[config.mk]
export PLATFORM = asap7
export DESIGN_NAME = brick_game_engine_flat
export DESIGN_NICKNAME = d
export VERILOG_FILES = /design/src/rtl/brick_game_pkg.sv /design/src/rtl/brick_game_engine_if.sv /design/src/rtl/brick_ball_step.sv /design/src/rtl/brick_game_engine.sv /design/src/flat_wrapper.sv
export SDC_FILE = /design/constraint.sdc
export NUM_CORES = 1
export LEC_CHECK = 0
export BUFFER_PORTS_ARGS = -buffer_cell BUFx3_ASAP7_75t_R
export CORE_ASPECT_RATIO = 0.6
export CORE_MARGIN = 1
export CORE_UTILIZATION = 55
export CORNER = WC
export CTS_CLUSTER_DIAMETER = 8
export CTS_CLUSTER_SIZE = 28
export DETAILED_ROUTE_END_ITERATION = 16
export HOLD_SLACK_MARGIN = 6.0
export PLACE_DENSITY_LB_ADDON = 0.1
export SLEW_MARGIN = 10
export SYNTH_ARGS = -nofsm -noshare
export SYNTH_HDL_FRONTEND = slang
export SYNTH_HIERARCHICAL = 1
export SYNTH_MINIMUM_KEEP_SIZE = 0
export SYNTH_SLANG_ARGS = --single-unit
[constraint.sdc]
# times in ps, capacitances in fF
create_clock -name clk_i -period 1890 [get_ports clk_i]
set_clock_uncertainty 10 [all_clocks]
set_input_delay 94.5 -clock clk_i [delete_from_list [all_inputs] [get_ports clk_i]]
set_output_delay 94.5 -clock clk_i [all_outputs]
set_load 2 [all_outputs]
[src/rtl/brick_game_pkg.sv]
// Shared definitions for the brick-breaker game engine.
//   state_e  : game phase
//   Ctrl*    : bit positions inside the keypad control nibble
package brick_game_pkg;

  typedef enum logic [2:0] {
    StIdle,
    StPlay,
    StLost,
    StOver,
    StWin
  } state_e;

  localparam int unsigned CtrlLeft   = 0;
  localparam int unsigned CtrlRight  = 1;
  localparam int unsigned CtrlLaunch = 2;
  localparam int unsigned CtrlPause  = 3;

endpackage

[src/rtl/brick_game_engine_if.sv]
// Bus bundle between the game engine and its surroundings.
//   tick/control      : game-step enable and keypad nibble (driven by master)
//   load/load_bricks/
//   load_score        : preload path for brick map and score (driven by master)
//   plate_row .. game_win : registered game state (driven by slave = engine)
interface brick_game_engine_if #(
  parameter int unsigned Cols      = 16,
  parameter int unsigned Rows      = 12,
  parameter int unsigned BrickRows = 6,
  parameter int unsigned ScoreW    = 10
);

  logic                          tick;
  logic [3:0]                    control;
  logic                          load;
  logic [BrickRows*Cols-1:0]     load_bricks;
  logic [ScoreW-1:0]             load_score;

  logic [Cols-1:0]               plate_row;
  logic [$clog2(Rows)-1:0]       ball_row;
  logic [$clog2(Cols)-1:0]       ball_col;
  logic [BrickRows*Cols-1:0]     bricks;
  logic [ScoreW-1:0]             score;
  logic [2:0]                    lives;
  logic                          playing;
  logic                          game_over;
  logic                          game_win;

  modport master (
    output tick, control, load, load_bricks, load_score,
    input  plate_row, ball_row, ball_col, bricks, score, lives, playing, game_over, game_win
  );

  modport slave (
    input  tick, control, load, load_bricks, load_score,
    output plate_row, ball_row, ball_col, bricks, score, lives, playing, game_over, game_win
  );

endinterface

[src/rtl/brick_ball_step.sv]
// Combinational single-step ball motion.
//   row_i/col_i/dx_neg_i/dy_neg_i : current ball position and direction (neg = moving -1)
//   bricks_i                      : brick map, bit r*Cols+c
//   plate_pos_i                   : plate left edge as it was before this step
//   row_o/col_o/dx_neg_o/dy_neg_o : ball after the step
//   hit_o/hit_idx_o               : a brick was struck and which bit to clear
//   miss_o                        : ball reached the plate row without the plate under it
module brick_ball_step #(
  parameter int unsigned Cols      = 16,
  parameter int unsigned Rows      = 12,
  parameter int unsigned BrickRows = 6,
  parameter int unsigned PlateW    = 4
) (
  input  logic [$clog2(Rows)-1:0]           row_i,
  input  logic [$clog2(Cols)-1:0]           col_i,
  input  logic                              dx_neg_i,
  input  logic                              dy_neg_i,
  input  logic [BrickRows*Cols-1:0]         bricks_i,
  input  logic [$clog2(Cols)-1:0]           plate_pos_i,
  output logic [$clog2(Rows)-1:0]           row_o,
  output logic [$clog2(Cols)-1:0]           col_o,
  output logic                              dx_neg_o,
  output logic                              dy_neg_o,
  output logic                              hit_o,
  output logic [$clog2(BrickRows*Cols)-1:0] hit_idx_o,
  output logic                              miss_o
);

  localparam int unsigned ColW = $clog2(Cols);
  localparam int unsigned RowW = $clog2(Rows);
  localparam int unsigned IdxW = $clog2(BrickRows*Cols);

  logic [ColW-1:0] nc;
  logic [RowW-1:0] nr;
  logic            ndx;
  logic            ndy;
  logic [IdxW-1:0] bidx;
  logic            in_brick_rows;
  logic            brick_here;
  logic            covered;

  always_comb begin
    // Horizontal: a wall reflect is resolved before any brick test.
    ndx = dx_neg_i;
    if (!dx_neg_i) begin
      if (col_i == ColW'(Cols - 1)) begin
        ndx = 1'b1;
        nc  = col_i - ColW'(1);
      end else begin
        nc  = col_i + ColW'(1);
      end
    end else begin
      if (col_i == '0) begin
        ndx = 1'b0;
        nc  = ColW'(1);
      end else begin
        nc  = col_i - ColW'(1);
      end
    end

    // Vertical: bounce off the top edge.
    ndy = dy_neg_i;
    if (dy_neg_i) begin
      if (row_i == '0) begin
        ndy = 1'b0;
        nr  = RowW'(1);
      end else begin
        nr  = row_i - RowW'(1);
      end
    end else begin
      nr = row_i + RowW'(1);
    end

    in_brick_rows = (32'(nr) < BrickRows);
    bidx          = IdxW'(32'(nr) * Cols + 32'(nc));
    brick_here    = in_brick_rows ? bricks_i[bidx] : 1'b0;
    covered       = (32'(nc) >= 32'(plate_pos_i)) && (32'(nc) < 32'(plate_pos_i) + PlateW);

    row_o     = nr;
    col_o     = nc;
    dx_neg_o  = ndx;
    dy_neg_o  = ndy;
    hit_o     = 1'b0;
    hit_idx_o = bidx;
    miss_o    = 1'b0;

    if (brick_here) begin
      // Ball stays on its row and bounces back from the brick.
      hit_o    = 1'b1;
      dy_neg_o = !ndy;
      row_o    = row_i;
    end else if (nr == RowW'(Rows - 1)) begin
      if (covered) begin
        dy_neg_o = 1'b1;
        row_o    = row_i;
      end else begin
        miss_o = 1'b1;
      end
    end
  end

endmodule

[src/rtl/brick_game_engine.sv]
// Brick-breaker game-state engine.
//   clk_i  : system clock
//   rst_i  : synchronous active-high reset (priority over everything)
//   bus_io : tick/control/preload in, plate/ball/bricks/score/lives/phase flags out.
// All state changes on tick only (or on a preload cycle); outputs come straight from registers.
module brick_game_engine
  import brick_game_pkg::*;
#(
  parameter int unsigned Cols      = 16,
  parameter int unsigned Rows      = 12,
  parameter int unsigned BrickRows = 6,
  parameter int unsigned PlateW    = 4,
  parameter int unsigned Lives     = 3,
  parameter int unsigned ScoreW    = 10,
  parameter int unsigned ScoreMax  = 999
) (
  input  logic                clk_i,
  input  logic                rst_i,
  brick_game_engine_if.slave  bus_io
);

  localparam int unsigned ColW      = $clog2(Cols);
  localparam int unsigned RowW      = $clog2(Rows);
  localparam int unsigned NumBricks = BrickRows * Cols;
  localparam int unsigned IdxW      = $clog2(NumBricks);

  localparam logic [ColW-1:0]   PlateMax    = ColW'(Cols - PlateW);
  localparam logic [ColW-1:0]   PlateInit   = ColW'((Cols - PlateW) / 2);
  localparam logic [ColW-1:0]   PlateHalf   = ColW'(PlateW / 2);
  localparam logic [ColW-1:0]   BallColInit = PlateInit + PlateHalf;
  localparam logic [RowW-1:0]   IdleRow     = RowW'(Rows - 2);
  localparam logic [2:0]        LivesInit   = 3'(Lives);
  localparam logic [ScoreW-1:0] ScoreSat    = ScoreW'(ScoreMax);
  localparam logic [Cols-1:0]   PlateMask   = Cols'((1 << PlateW) - 1);

  state_e                state_q, state_d;
  logic [ColW-1:0]       plate_pos_q, plate_pos_d;
  logic [RowW-1:0]       ball_r_q, ball_r_d;
  logic [ColW-1:0]       ball_c_q, ball_c_d;
  logic                  dx_neg_q, dx_neg_d;
  logic                  dy_neg_q, dy_neg_d;
  logic [NumBricks-1:0]  bricks_q, bricks_d;
  logic [ScoreW-1:0]     score_q, score_d;
  logic [2:0]            lives_q, lives_d;

  logic                  left, right, launch, pause;
  logic [ColW-1:0]       plate_mv;

  logic [RowW-1:0]       step_r;
  logic [ColW-1:0]       step_c;
  logic                  step_dx_neg;
  logic                  step_dy_neg;
  logic                  step_hit;
  logic [IdxW-1:0]       step_idx;
  logic                  step_miss;

  assign left   = bus_io.control[CtrlLeft];
  assign right  = bus_io.control[CtrlRight];
  assign launch = bus_io.control[CtrlLaunch];
  assign pause  = bus_io.control[CtrlPause];

  // Candidate plate position; saturates at both edges.
  always_comb begin
    plate_mv = plate_pos_q;
    if (left && !right && (plate_pos_q != '0)) begin
      plate_mv = plate_pos_q - ColW'(1);
    end else if (right && !left && (plate_pos_q != PlateMax)) begin
      plate_mv = plate_pos_q + ColW'(1);
    end
  end

  // The catch test uses the registered plate, i.e. where the plate was before this tick.
  brick_ball_step #(
    .Cols      (Cols),
    .Rows      (Rows),
    .BrickRows (BrickRows),
    .PlateW    (PlateW)
  ) u_ball_step (
    .row_i       (ball_r_q),
    .col_i       (ball_c_q),
    .dx_neg_i    (dx_neg_q),
    .dy_neg_i    (dy_neg_q),
    .bricks_i    (bricks_q),
    .plate_pos_i (plate_pos_q),
    .row_o       (step_r),
    .col_o       (step_c),
    .dx_neg_o    (step_dx_neg),
    .dy_neg_o    (step_dy_neg),
    .hit_o       (step_hit),
    .hit_idx_o   (step_idx),
    .miss_o      (step_miss)
  );

  always_comb begin
    state_d     = state_q;
    plate_pos_d = plate_pos_q;
    ball_r_d    = ball_r_q;
    ball_c_d    = ball_c_q;
    dx_neg_d    = dx_neg_q;
    dy_neg_d    = dy_neg_q;
    bricks_d    = bricks_q;
    score_d     = score_q;
    lives_d     = lives_q;

    if (bus_io.load) begin
      bricks_d = bus_io.load_bricks;
      score_d  = bus_io.load_score;
    end else if (bus_io.tick) begin
      unique case (state_q)
        StIdle: begin
          if (!pause) begin
            plate_pos_d = plate_mv;
          end
          // Ball rides on the plate centre until launched.
          ball_r_d = IdleRow;
          ball_c_d = plate_pos_d + PlateHalf;
          if (launch) begin
            state_d  = StPlay;
            dx_neg_d = 1'b0;
            dy_neg_d = 1'b1;
          end
        end

        StPlay: begin
          if (!pause) begin
            plate_pos_d = plate_mv;
            ball_r_d    = step_r;
            ball_c_d    = step_c;
            dx_neg_d    = step_dx_neg;
            dy_neg_d    = step_dy_neg;
            if (step_hit) begin
              bricks_d = bricks_q & ~(NumBricks'(1) << step_idx);
              if (score_q < ScoreSat) begin
                score_d = score_q + ScoreW'(1);
              end
              if (bricks_d == '0) begin
                state_d = StWin;
              end
            end else if (step_miss) begin
              state_d = StLost;
            end
          end
        end

        StLost: begin
          if (lives_q > 3'd1) begin
            lives_d  = lives_q - 3'd1;
            ball_r_d = IdleRow;
            ball_c_d = plate_pos_q + PlateHalf;
            dx_neg_d = 1'b0;
            dy_neg_d = 1'b1;
            state_d  = StIdle;
          end else begin
            lives_d = '0;
            state_d = StOver;
          end
        end

        StOver, StWin: begin
          if (launch) begin
            state_d     = StIdle;
            plate_pos_d = PlateInit;
            ball_r_d    = IdleRow;
            ball_c_d    = BallColInit;
            dx_neg_d    = 1'b0;
            dy_neg_d    = 1'b1;
            bricks_d    = '1;
            score_d     = '0;
            lives_d     = LivesInit;
          end
        end

        default: state_d = StIdle;
      endcase
    end
  end

  always_ff @(posedge clk_i) begin
    if (rst_i) begin
      state_q     <= StIdle;
      plate_pos_q <= PlateInit;
      ball_r_q    <= IdleRow;
      ball_c_q    <= BallColInit;
      dx_neg_q    <= 1'b0;
      dy_neg_q    <= 1'b1;
      bricks_q    <= '1;
      score_q     <= '0;
      lives_q     <= LivesInit;
    end else begin
      state_q     <= state_d;
      plate_pos_q <= plate_pos_d;
      ball_r_q    <= ball_r_d;
      ball_c_q    <= ball_c_d;
      dx_neg_q    <= dx_neg_d;
      dy_neg_q    <= dy_neg_d;
      bricks_q    <= bricks_d;
      score_q     <= score_d;
      lives_q     <= lives_d;
    end
  end

  assign bus_io.plate_row = PlateMask << plate_pos_q;
  assign bus_io.ball_row  = ball_r_q;
  assign bus_io.ball_col  = ball_c_q;
  assign bus_io.bricks    = bricks_q;
  assign bus_io.score     = score_q;
  assign bus_io.lives     = lives_q;
  assign bus_io.playing   = (state_q == StPlay);
  assign bus_io.game_over = (state_q == StOver);
  assign bus_io.game_win  = (state_q == StWin);

endmodule

[src/flat_wrapper.sv]
// flat-port wrapper written by rule: the top's interface ports become plain ports
module brick_game_engine_flat import brick_game_pkg::*;
#(
  parameter int unsigned Cols      = 16,
  parameter int unsigned Rows      = 12,
  parameter int unsigned BrickRows = 6,
  parameter int unsigned PlateW    = 4,
  parameter int unsigned Lives     = 3,
  parameter int unsigned ScoreW    = 10,
  parameter int unsigned ScoreMax  = 999
)
  (clk_i, rst_i, bus_io_tick, bus_io_control, bus_io_load, bus_io_load_bricks, bus_io_load_score, bus_io_plate_row, bus_io_ball_row, bus_io_ball_col, bus_io_bricks, bus_io_score, bus_io_lives, bus_io_playing, bus_io_game_over, bus_io_game_win);
  brick_game_engine_if #(.Cols(Cols), .Rows(Rows), .BrickRows(BrickRows), .ScoreW(ScoreW)) bus_io_i ();
  input  logic clk_i;
  input  logic rst_i;
  input wire logic [$bits(bus_io_i.tick)-1:0] bus_io_tick;
  input wire logic [$bits(bus_io_i.control)-1:0] bus_io_control;
  input wire logic [$bits(bus_io_i.load)-1:0] bus_io_load;
  input wire logic [$bits(bus_io_i.load_bricks)-1:0] bus_io_load_bricks;
  input wire logic [$bits(bus_io_i.load_score)-1:0] bus_io_load_score;
  output wire logic [$bits(bus_io_i.plate_row)-1:0] bus_io_plate_row;
  output wire logic [$bits(bus_io_i.ball_row)-1:0] bus_io_ball_row;
  output wire logic [$bits(bus_io_i.ball_col)-1:0] bus_io_ball_col;
  output wire logic [$bits(bus_io_i.bricks)-1:0] bus_io_bricks;
  output wire logic [$bits(bus_io_i.score)-1:0] bus_io_score;
  output wire logic [$bits(bus_io_i.lives)-1:0] bus_io_lives;
  output wire logic [$bits(bus_io_i.playing)-1:0] bus_io_playing;
  output wire logic [$bits(bus_io_i.game_over)-1:0] bus_io_game_over;
  output wire logic [$bits(bus_io_i.game_win)-1:0] bus_io_game_win;
  assign bus_io_i.tick = bus_io_tick;
  assign bus_io_i.control = bus_io_control;
  assign bus_io_i.load = bus_io_load;
  assign bus_io_i.load_bricks = bus_io_load_bricks;
  assign bus_io_i.load_score = bus_io_load_score;
  assign bus_io_plate_row = bus_io_i.plate_row;
  assign bus_io_ball_row = bus_io_i.ball_row;
  assign bus_io_ball_col = bus_io_i.ball_col;
  assign bus_io_bricks = bus_io_i.bricks;
  assign bus_io_score = bus_io_i.score;
  assign bus_io_lives = bus_io_i.lives;
  assign bus_io_playing = bus_io_i.playing;
  assign bus_io_game_over = bus_io_i.game_over;
  assign bus_io_game_win = bus_io_i.game_win;
  brick_game_engine #(.Cols(Cols), .Rows(Rows), .BrickRows(BrickRows), .PlateW(PlateW), .Lives(Lives), .ScoreW(ScoreW), .ScoreMax(ScoreMax)) u_core (.clk_i(clk_i), .rst_i(rst_i), .bus_io(bus_io_i));
endmodule
=== Word-level counts from Yosys, hierarchy flattened ===
Index checks and enable logic that the tools add are counted.

* Register bits after elaboration: 126
* Input bits: 114
* Output and inout bits: 136

* Add/sub/neg operators: 12
* Magnitude comparators: 6
* Equal/unequal tests: 20
* Shift-type cells: 2
* Muxes and demuxes: 71
* Bitwise gates (word level): 3
* Reductions and logical operators: 29

{| class="wikitable"
|+ Operators with widths
! cell !! number
|-
| 96-bit two-way mux || 5
|-
| 96-bit one-hot mux with 2 select lines || 1
|-
| 96-bit AND || 1
|-
| 96-bit zero test || 1
|-
| 96-bit NOT || 1
|-
| 1-bit by 7-bit << shifter with 96-bit output, first input constant || 1
|-
| 4-bit two-way mux || 21
|-
| 10-bit two-way mux || 6
|-
| 4-bit one-hot mux with 4 select lines || 2
|-
| 3-bit two-way mux || 8
|-
| 1-bit two-way mux || 20
|-
| 10-bit one-hot mux with 2 select lines || 1
|-
| 6-bit AND reduction || 3
|-
| 4-bit by 4-bit << shifter with 16-bit output, first input constant || 1
|-
| 4-bit by 1-bit adder with 4-bit output, second input constant || 3
|-
| 3-bit inequality test, second input constant || 4
|-
| 3-bit one-hot mux with 4 select lines || 1
|-
| 4-bit one-hot mux with 3 select lines || 1
|-
| 4-bit by 1-bit subtractor with 4-bit output, second input constant || 3
|-
| 10-bit by 1-bit adder with 10-bit output, second input constant || 1
|-
| 10-bit less-than comparator, second input constant || 1
|-
| 3-bit nonzero test || 3
|-
| 4-bit by 2-bit adder with 4-bit output, second input constant || 2
|-
| 4-bit == test, second input constant || 2
|-
| 33 further kinds || 50
|}

=== Depth between registers and ports, before layout ===
* Word-level depth: 13
* Mapped depth: 22
* Mapped depth without buffers: 19

=== Hierarchy ===
The synthesis kept the hierarchy.

{| class="wikitable"
|+ Modules (own cells, without submodules)
! module !! times used !! cells an instance !! area an instance (µm²)
|-
| brick_game_engine || 1 || 1046 || 116.902
|-
| brick_ball_step || 1 || 257 || 26.477
|}

=== Worst setup path after synthesis ===
OpenSTA, ideal clock, no wires.

* Path type: register to register
* From: register u_core.ball_c_q[1] (netlist: u_core/bus_io.ball_col[1])
* To: register u_core.bricks_q[66] (netlist: u_core/bus_io.bricks[66])
* Data arrival time: 951.8 ps
* Data required time: 1850.1 ps
* Path slack: 898.3 ps
* Stages on the path, launching flop included: 22
* Path buffers: 6
* Period minus slack after synthesis: 991.7 ps
* Cell sequence: DFFHQNx1 > INVx1 > BUFx6f > INVx2 > OR4x2 > AND2x4 > NAND2x2 > BUFx2 > AOI211x1 > OR4x1 > OA211x2 > OA221x2 > AO21x1 > BUFx6f > AO32x1 > AO21x1 > BUFx6f > AND2x2 > BUFx6f > BUFx3 > AO222x2 > NAND2x2

* Elaborated cells between the ends (all ways): 22

{| class="wikitable"
|+ RTL lines
! element !! line !! text
|-
| start, declared || brick_game_engine.sv:39 || <nowiki>logic [ColW-1:0] ball_c_q, ball_c_d;</nowiki>
|-
| start signal, assigned || brick_game_engine.sv:183 || <nowiki>ball_c_q <= BallColInit;</nowiki>
|-
| start signal, assigned || brick_game_engine.sv:193 || <nowiki>ball_c_q <= ball_c_d;</nowiki>
|-
| 4-bit by 1-bit adder with 4-bit output (tied with other cells) || brick_ball_step.sv:50 || <nowiki>nc = col_i + ColW'(1);</nowiki>
|-
| 4-bit two-way mux, on equally long branches || brick_ball_step.sv:46, brick_ball_step.sv:53 ||
|-
| 4-bit two-way mux (*) || brick_ball_step.sv:45 || <nowiki>if (!dx_neg_i) begin</nowiki>
|-
| 7-bit by 4-bit adder with 7-bit output (*) || brick_ball_step.sv:75 || <nowiki>bidx = IdxW'(32'(nr) * Cols + 32'(nc));</nowiki>
|-
| 1-bit binary-select mux with 7-bit select (*) || brick_ball_step.sv:76 || <nowiki>brick_here = in_brick_rows ? bricks_i[bidx] : 1'b0;</nowiki>
|-
| 1-bit two-way mux (not written as such) (*) || brick_ball_step.sv:76 ||
|-
| 1-bit two-way mux (*) || brick_ball_step.sv:76 ||
|-
| 1-bit two-way mux (*) || brick_ball_step.sv:87 || <nowiki>if (brick_here) begin</nowiki>
|-
| via u_core.step_hit || brick_game_engine.sv:53 || <nowiki>logic step_hit;</nowiki>
|-
| 3-bit by 2-bit inequality test with 1-bit output (no source line) (*) || n/a ||
|-
| 5-bit AND reduction (no source line) (*) || n/a ||
|-
| end signal, assigned || brick_game_engine.sv:196 || <nowiki>bricks_q <= bricks_d;</nowiki>
|-
| end, declared || brick_game_engine.sv:42 || <nowiki>logic [NumBricks-1:0] bricks_q, bricks_d;</nowiki>
|}

Mark *: on every way through the listed nets, which the timed path passes. The rest lies on a longest branch. The select of a mux whose other input is x is not followed.
A chain may end at the register's enable or synchronous reset.

=== Worst setup path in the final report ===
* From: register u_core.ball_c_q[0] (netlist: u_core/bus_io.ball_col[0])
* To: register u_core.bricks_q[58] (netlist: u_core/bus_io.bricks[58])

* Elaborated cells between the ends (all ways): 22

{| class="wikitable"
|+ RTL lines
! element !! line !! text
|-
| 4-bit by 1-bit adder with 4-bit output (tied with other cells) || brick_ball_step.sv:50 ||
|-
| 4-bit two-way mux, on equally long branches || brick_ball_step.sv:46, brick_ball_step.sv:53 ||
|-
| 4-bit two-way mux (*) || brick_ball_step.sv:45 ||
|-
| via u_core.step_c[0] || brick_game_engine.sv:50 || <nowiki>logic [ColW-1:0] step_c;</nowiki>
|-
| 7-bit by 4-bit adder with 7-bit output (*) || brick_ball_step.sv:75 ||
|-
| 1-bit binary-select mux with 7-bit select (*) || brick_ball_step.sv:76 ||
|-
| 1-bit two-way mux (not written as such) (*) || brick_ball_step.sv:76 ||
|-
| 1-bit two-way mux (*) || brick_ball_step.sv:76 ||
|-
| 1-bit two-way mux (*) || brick_ball_step.sv:87 ||
|-
| via u_core.step_hit || brick_game_engine.sv:53 ||
|-
| 3-bit by 2-bit inequality test with 1-bit output (no source line) (*) || n/a ||
|-
| 5-bit AND reduction (no source line) (*) || n/a ||
|}

Marks and branches as above.

==> flow_summary.ini <==
[outcome]
status = finished clean

[logic_synthesis]
ys_top_cells_by_count = INVx1 (254), AO21x1 (210), DFFHQNx1 (126), NAND2x1 (115), BUFx2 (81)
synth_top_area_cell = DFFHQNx1
synth_area_leaders = DFFHQNx1 (26%), AO21x1 (13%), INVx1 (7.7%), NAND2x1 (7.0%), AO222x2 (5.9%)
async_flop_share = 0
yosysUniqueCellTypes = 48
yosysMostFrequentCell = INVx1
avgSynthCellArea_um2 = 0.1100
syn-instance-count = 1303
syn_area_um2 = 143.4
seq_area_frac_synth = 0.2563
synth_seq_cells = 126
synth_top_area_share = 0.2563
syn_nets = 1417
ys.flop_type = DFFHQNx1
synth_warnings = 34

[timing]
drv_slew = 0
fin_crit_ps = 1433
setup_violations = 0
rsz0062_at_grt = no
finalCritPeriodShare = 0.7583
tightestPinTransition_ps = 277.7
fin_tns_setup_ps = 0
hold_violations = 0
slew_headroom = 0.1322
fmax_ghz = 0.6977

[flow_run]
drv_cap = 0

[floorplan]
core_um2 = 258.2
die_height_um = 14.51
die_area_um2 = 331.4
num_rows = 46
ios = 250
initial_utilization = 0.5553
die_x_um = 22.84

[setup_path]
cp_num_buf_inv = 6
worst-r2r-cell-count = 18
cp_slowest_cell = INVx1
max_stage_delay_ps = 137
worst-setup-path-type = register to register
path_cells = INVx2 > BUFx2 > INVx2 > OR3x1 > AO32x1 > BUFx2 > INVx1 > NAND2x1 > OA211x2 > OA221x2 > OA211x2 > AO21x1 > AO32x1 > AO21x1 > AND2x2 > BUFx2 > AO222x2 > NAND2x2
crit_path_max_fanout = 25
crit_top_cell = BUFx2
path_depth = 18
start_kind = register
cp.required_ps = 1978
critPathCaptureType = register
worstPathArrival_ps = 1521
path_delay_family = buffers and inverters

[clock_network]
clockBufferDepth = 2
ctsHoldBuffers = 9
cts_sinks = 126
clkTransAtPathRegs_ps = 22
cts_buffers = 17
ctsResizeCount = 0
htreeDepth = 4
insertion_delay_ps = 129
root_buffer = BUFx4
cts_tree = done
postCtsSetupRepairBufs = 0

[finish]
insertedDiodeCount = 0
finalNonFillerCells = 1627
layout-drive-gt1-share = 0.3609
area_delta_synth_final_pct = 17.29
fillers = 1509
nNetsFinal = 1637

[global_route]
grt_pass1_vias = 11900
grt_first_pass_wirelength_um = 7031
grt_use_total = 0.1728
grt_max_degree = 74
overflow = 0

[detailed_routing]
drtIter0Drc = 464
drt_first_pass_iters = 4
vias_per_cell = 8.633
ant_nets = 0
route.detailed.drc = 0
wl_per_cell_um = 3.018
vias = 14050
wirelength_um = 4911

[pwr]
p_leak_nw = 2119
power.total_mw = 0.1950
peakVddDrop_v = 0.0009606
power_density_nw_per_um2 = 1159

[placement]
dp.cells = 1549
dp.final_hpwl_um = 3698
io_buffers = 249
gp_congestion = 0.6511

[worst_hold_path]
holdPathStages = 4
hold_class = primary input to register
-- layout make-up --
class / count / area, um^2 / area share
well taps: 92 / 2.683 / 0.01595
clock inverters: 4 / 0.2916 / 0.001734
multi-input cells: 809 / 86.14 / 0.5122
clock buffers: 27 / 4.491 / 0.02670
flip-flops and latches: 126 / 36.74 / 0.2185
inverters: 264 / 11.85 / 0.07049
repair buffers: 305 / 25.97 / 0.1544
-- cells by family after synthesis --
| kind of cell | count (synthesis) | synth area share |
|---|---|---|
| AO/OA/AOI/OAI | 451 | 0.3630 |
| XOR/XNOR | 9 | 0.01017 |
| adder cells (fa/ha/maj) | 1 | 0.0009152 |
| buffers and inverters | 368 | 0.1430 |
| flip-flops | 126 | 0.2563 |
| AND/OR/NAND/NOR | 348 | 0.2267 |
-- power by group --
part / total (mW) / leakage, nW / switching [mW] / internal [mW]
registers: 0.0701 / 404 / 0.00326 / 0.0665
clock network: 0.0630 / 92.2 / 0.0256 / 0.0373
logic: 0.0619 / 1620 / 0.0312 / 0.0290
-- placed cells by master, fill, tap and decap left out, types with 2 or more instances in the layout --
master	Yosys	final
INVx1	254	252
BUFx3	8	251
AO21x1	210	210
DFFHQNx1	126	126
NAND2x1	115	115
AND3x1	61	61
AO22x1	59	59
BUFx2	81	56
AND2x2	55	55
AO222x2	48	48
OR3x1	32	32
AND4x1	31	31
OA211x2	30	30
OA21x2	27	27
AO221x1	25	25
BUFx10	0	17
NAND2x2	13	13
AO32x1	13	13
NOR2x1	12	12
AOI21x1	10	10
AND5x1	10	10
OAI21x1	9	9
INVx2	7	8
BUFx4f	3	6
OR2x2	6	6
OR4x1	6	6
OA221x2	6	6
INVx3	1	5
AOI211x1	5	5
XNOR2x2	4	4
XOR2x2	4	4
INVx5	2	2
OA22x2	2	2
AO211x2	2	2
-- flip-flops by register name, summed over array words and instances, names as in the netlist --
| signal | flops |
|---|---|
| u_core/bus_io.ball_col | 4 |
| u_core/bus_io.ball_row | 4 |
| u_core/bus_io.bricks | 96 |
| u_core/bus_io.lives | 3 |
| u_core/bus_io.score | 10 |
| u_core/dx_neg_q | 1 |
| u_core/dy_neg_q | 1 |
| u_core/plate_pos_q | 4 |
| u_core/state_q | 3 |
-- worst register-to-register path, stage delays in order (launching register included) --
cell and delay [ps]:
DFFHQNx1 80, INVx2 75, BUFx2 109, INVx2 51, OR3x1 55, AO32x1 44
BUFx2 64, INVx1 141, NAND2x1 68, OA211x2 82, OA221x2 63, OA211x2 57
AO21x1 54, AO32x1 60, AO21x1 67, AND2x2 99, BUFx2 116, AO222x2 92
NAND2x2 18
-- metal layers --
layer  global-route usage  routed length [um]  vias up
M7              0.0008681                   0        -
M3                 0.2682                1907     1715
M6                      0                   7        0
M5                0.03532                 146        8
M1                      -                   -     4985
M4                 0.1049                1068      206
M2                 0.4441                1781     7132
-- final timing paths --
check | end | startpoint | slack, ps
min | u_core/bus_io.bricks[90] | bus_io_load_bricks[90] | 11
max | u_core/bus_io.bricks[58] | u_core/bus_io.ball_col[0] | 457
max reg2reg | u_core/bus_io.bricks[58] | u_core/bus_io.ball_col[0] | 457
min reg2reg | u_core/bus_io.lives[2] | u_core/bus_io.lives[2] | 90
-- stage by stage --
step | hold WS [ps] | util | worst slack [ps] | cell area, um^2
after floorplan | 76.14 | - | 898.3 | 143.4
after global placement | 83.30 | 0.6195 | 534.0 | 160.0
after detailed placement | 87.32 | 0.6195 | 510.0 | 160.0
after CTS | 6.325 | 0.6405 | 505.3 | 165.4
after global routing | 6.080 | 0.6513 | 445.7 | 168.2
final | 10.82 | 0.6513 | 456.7 | 168.2
No activity file was read; power rests on OpenSTA's default activity.
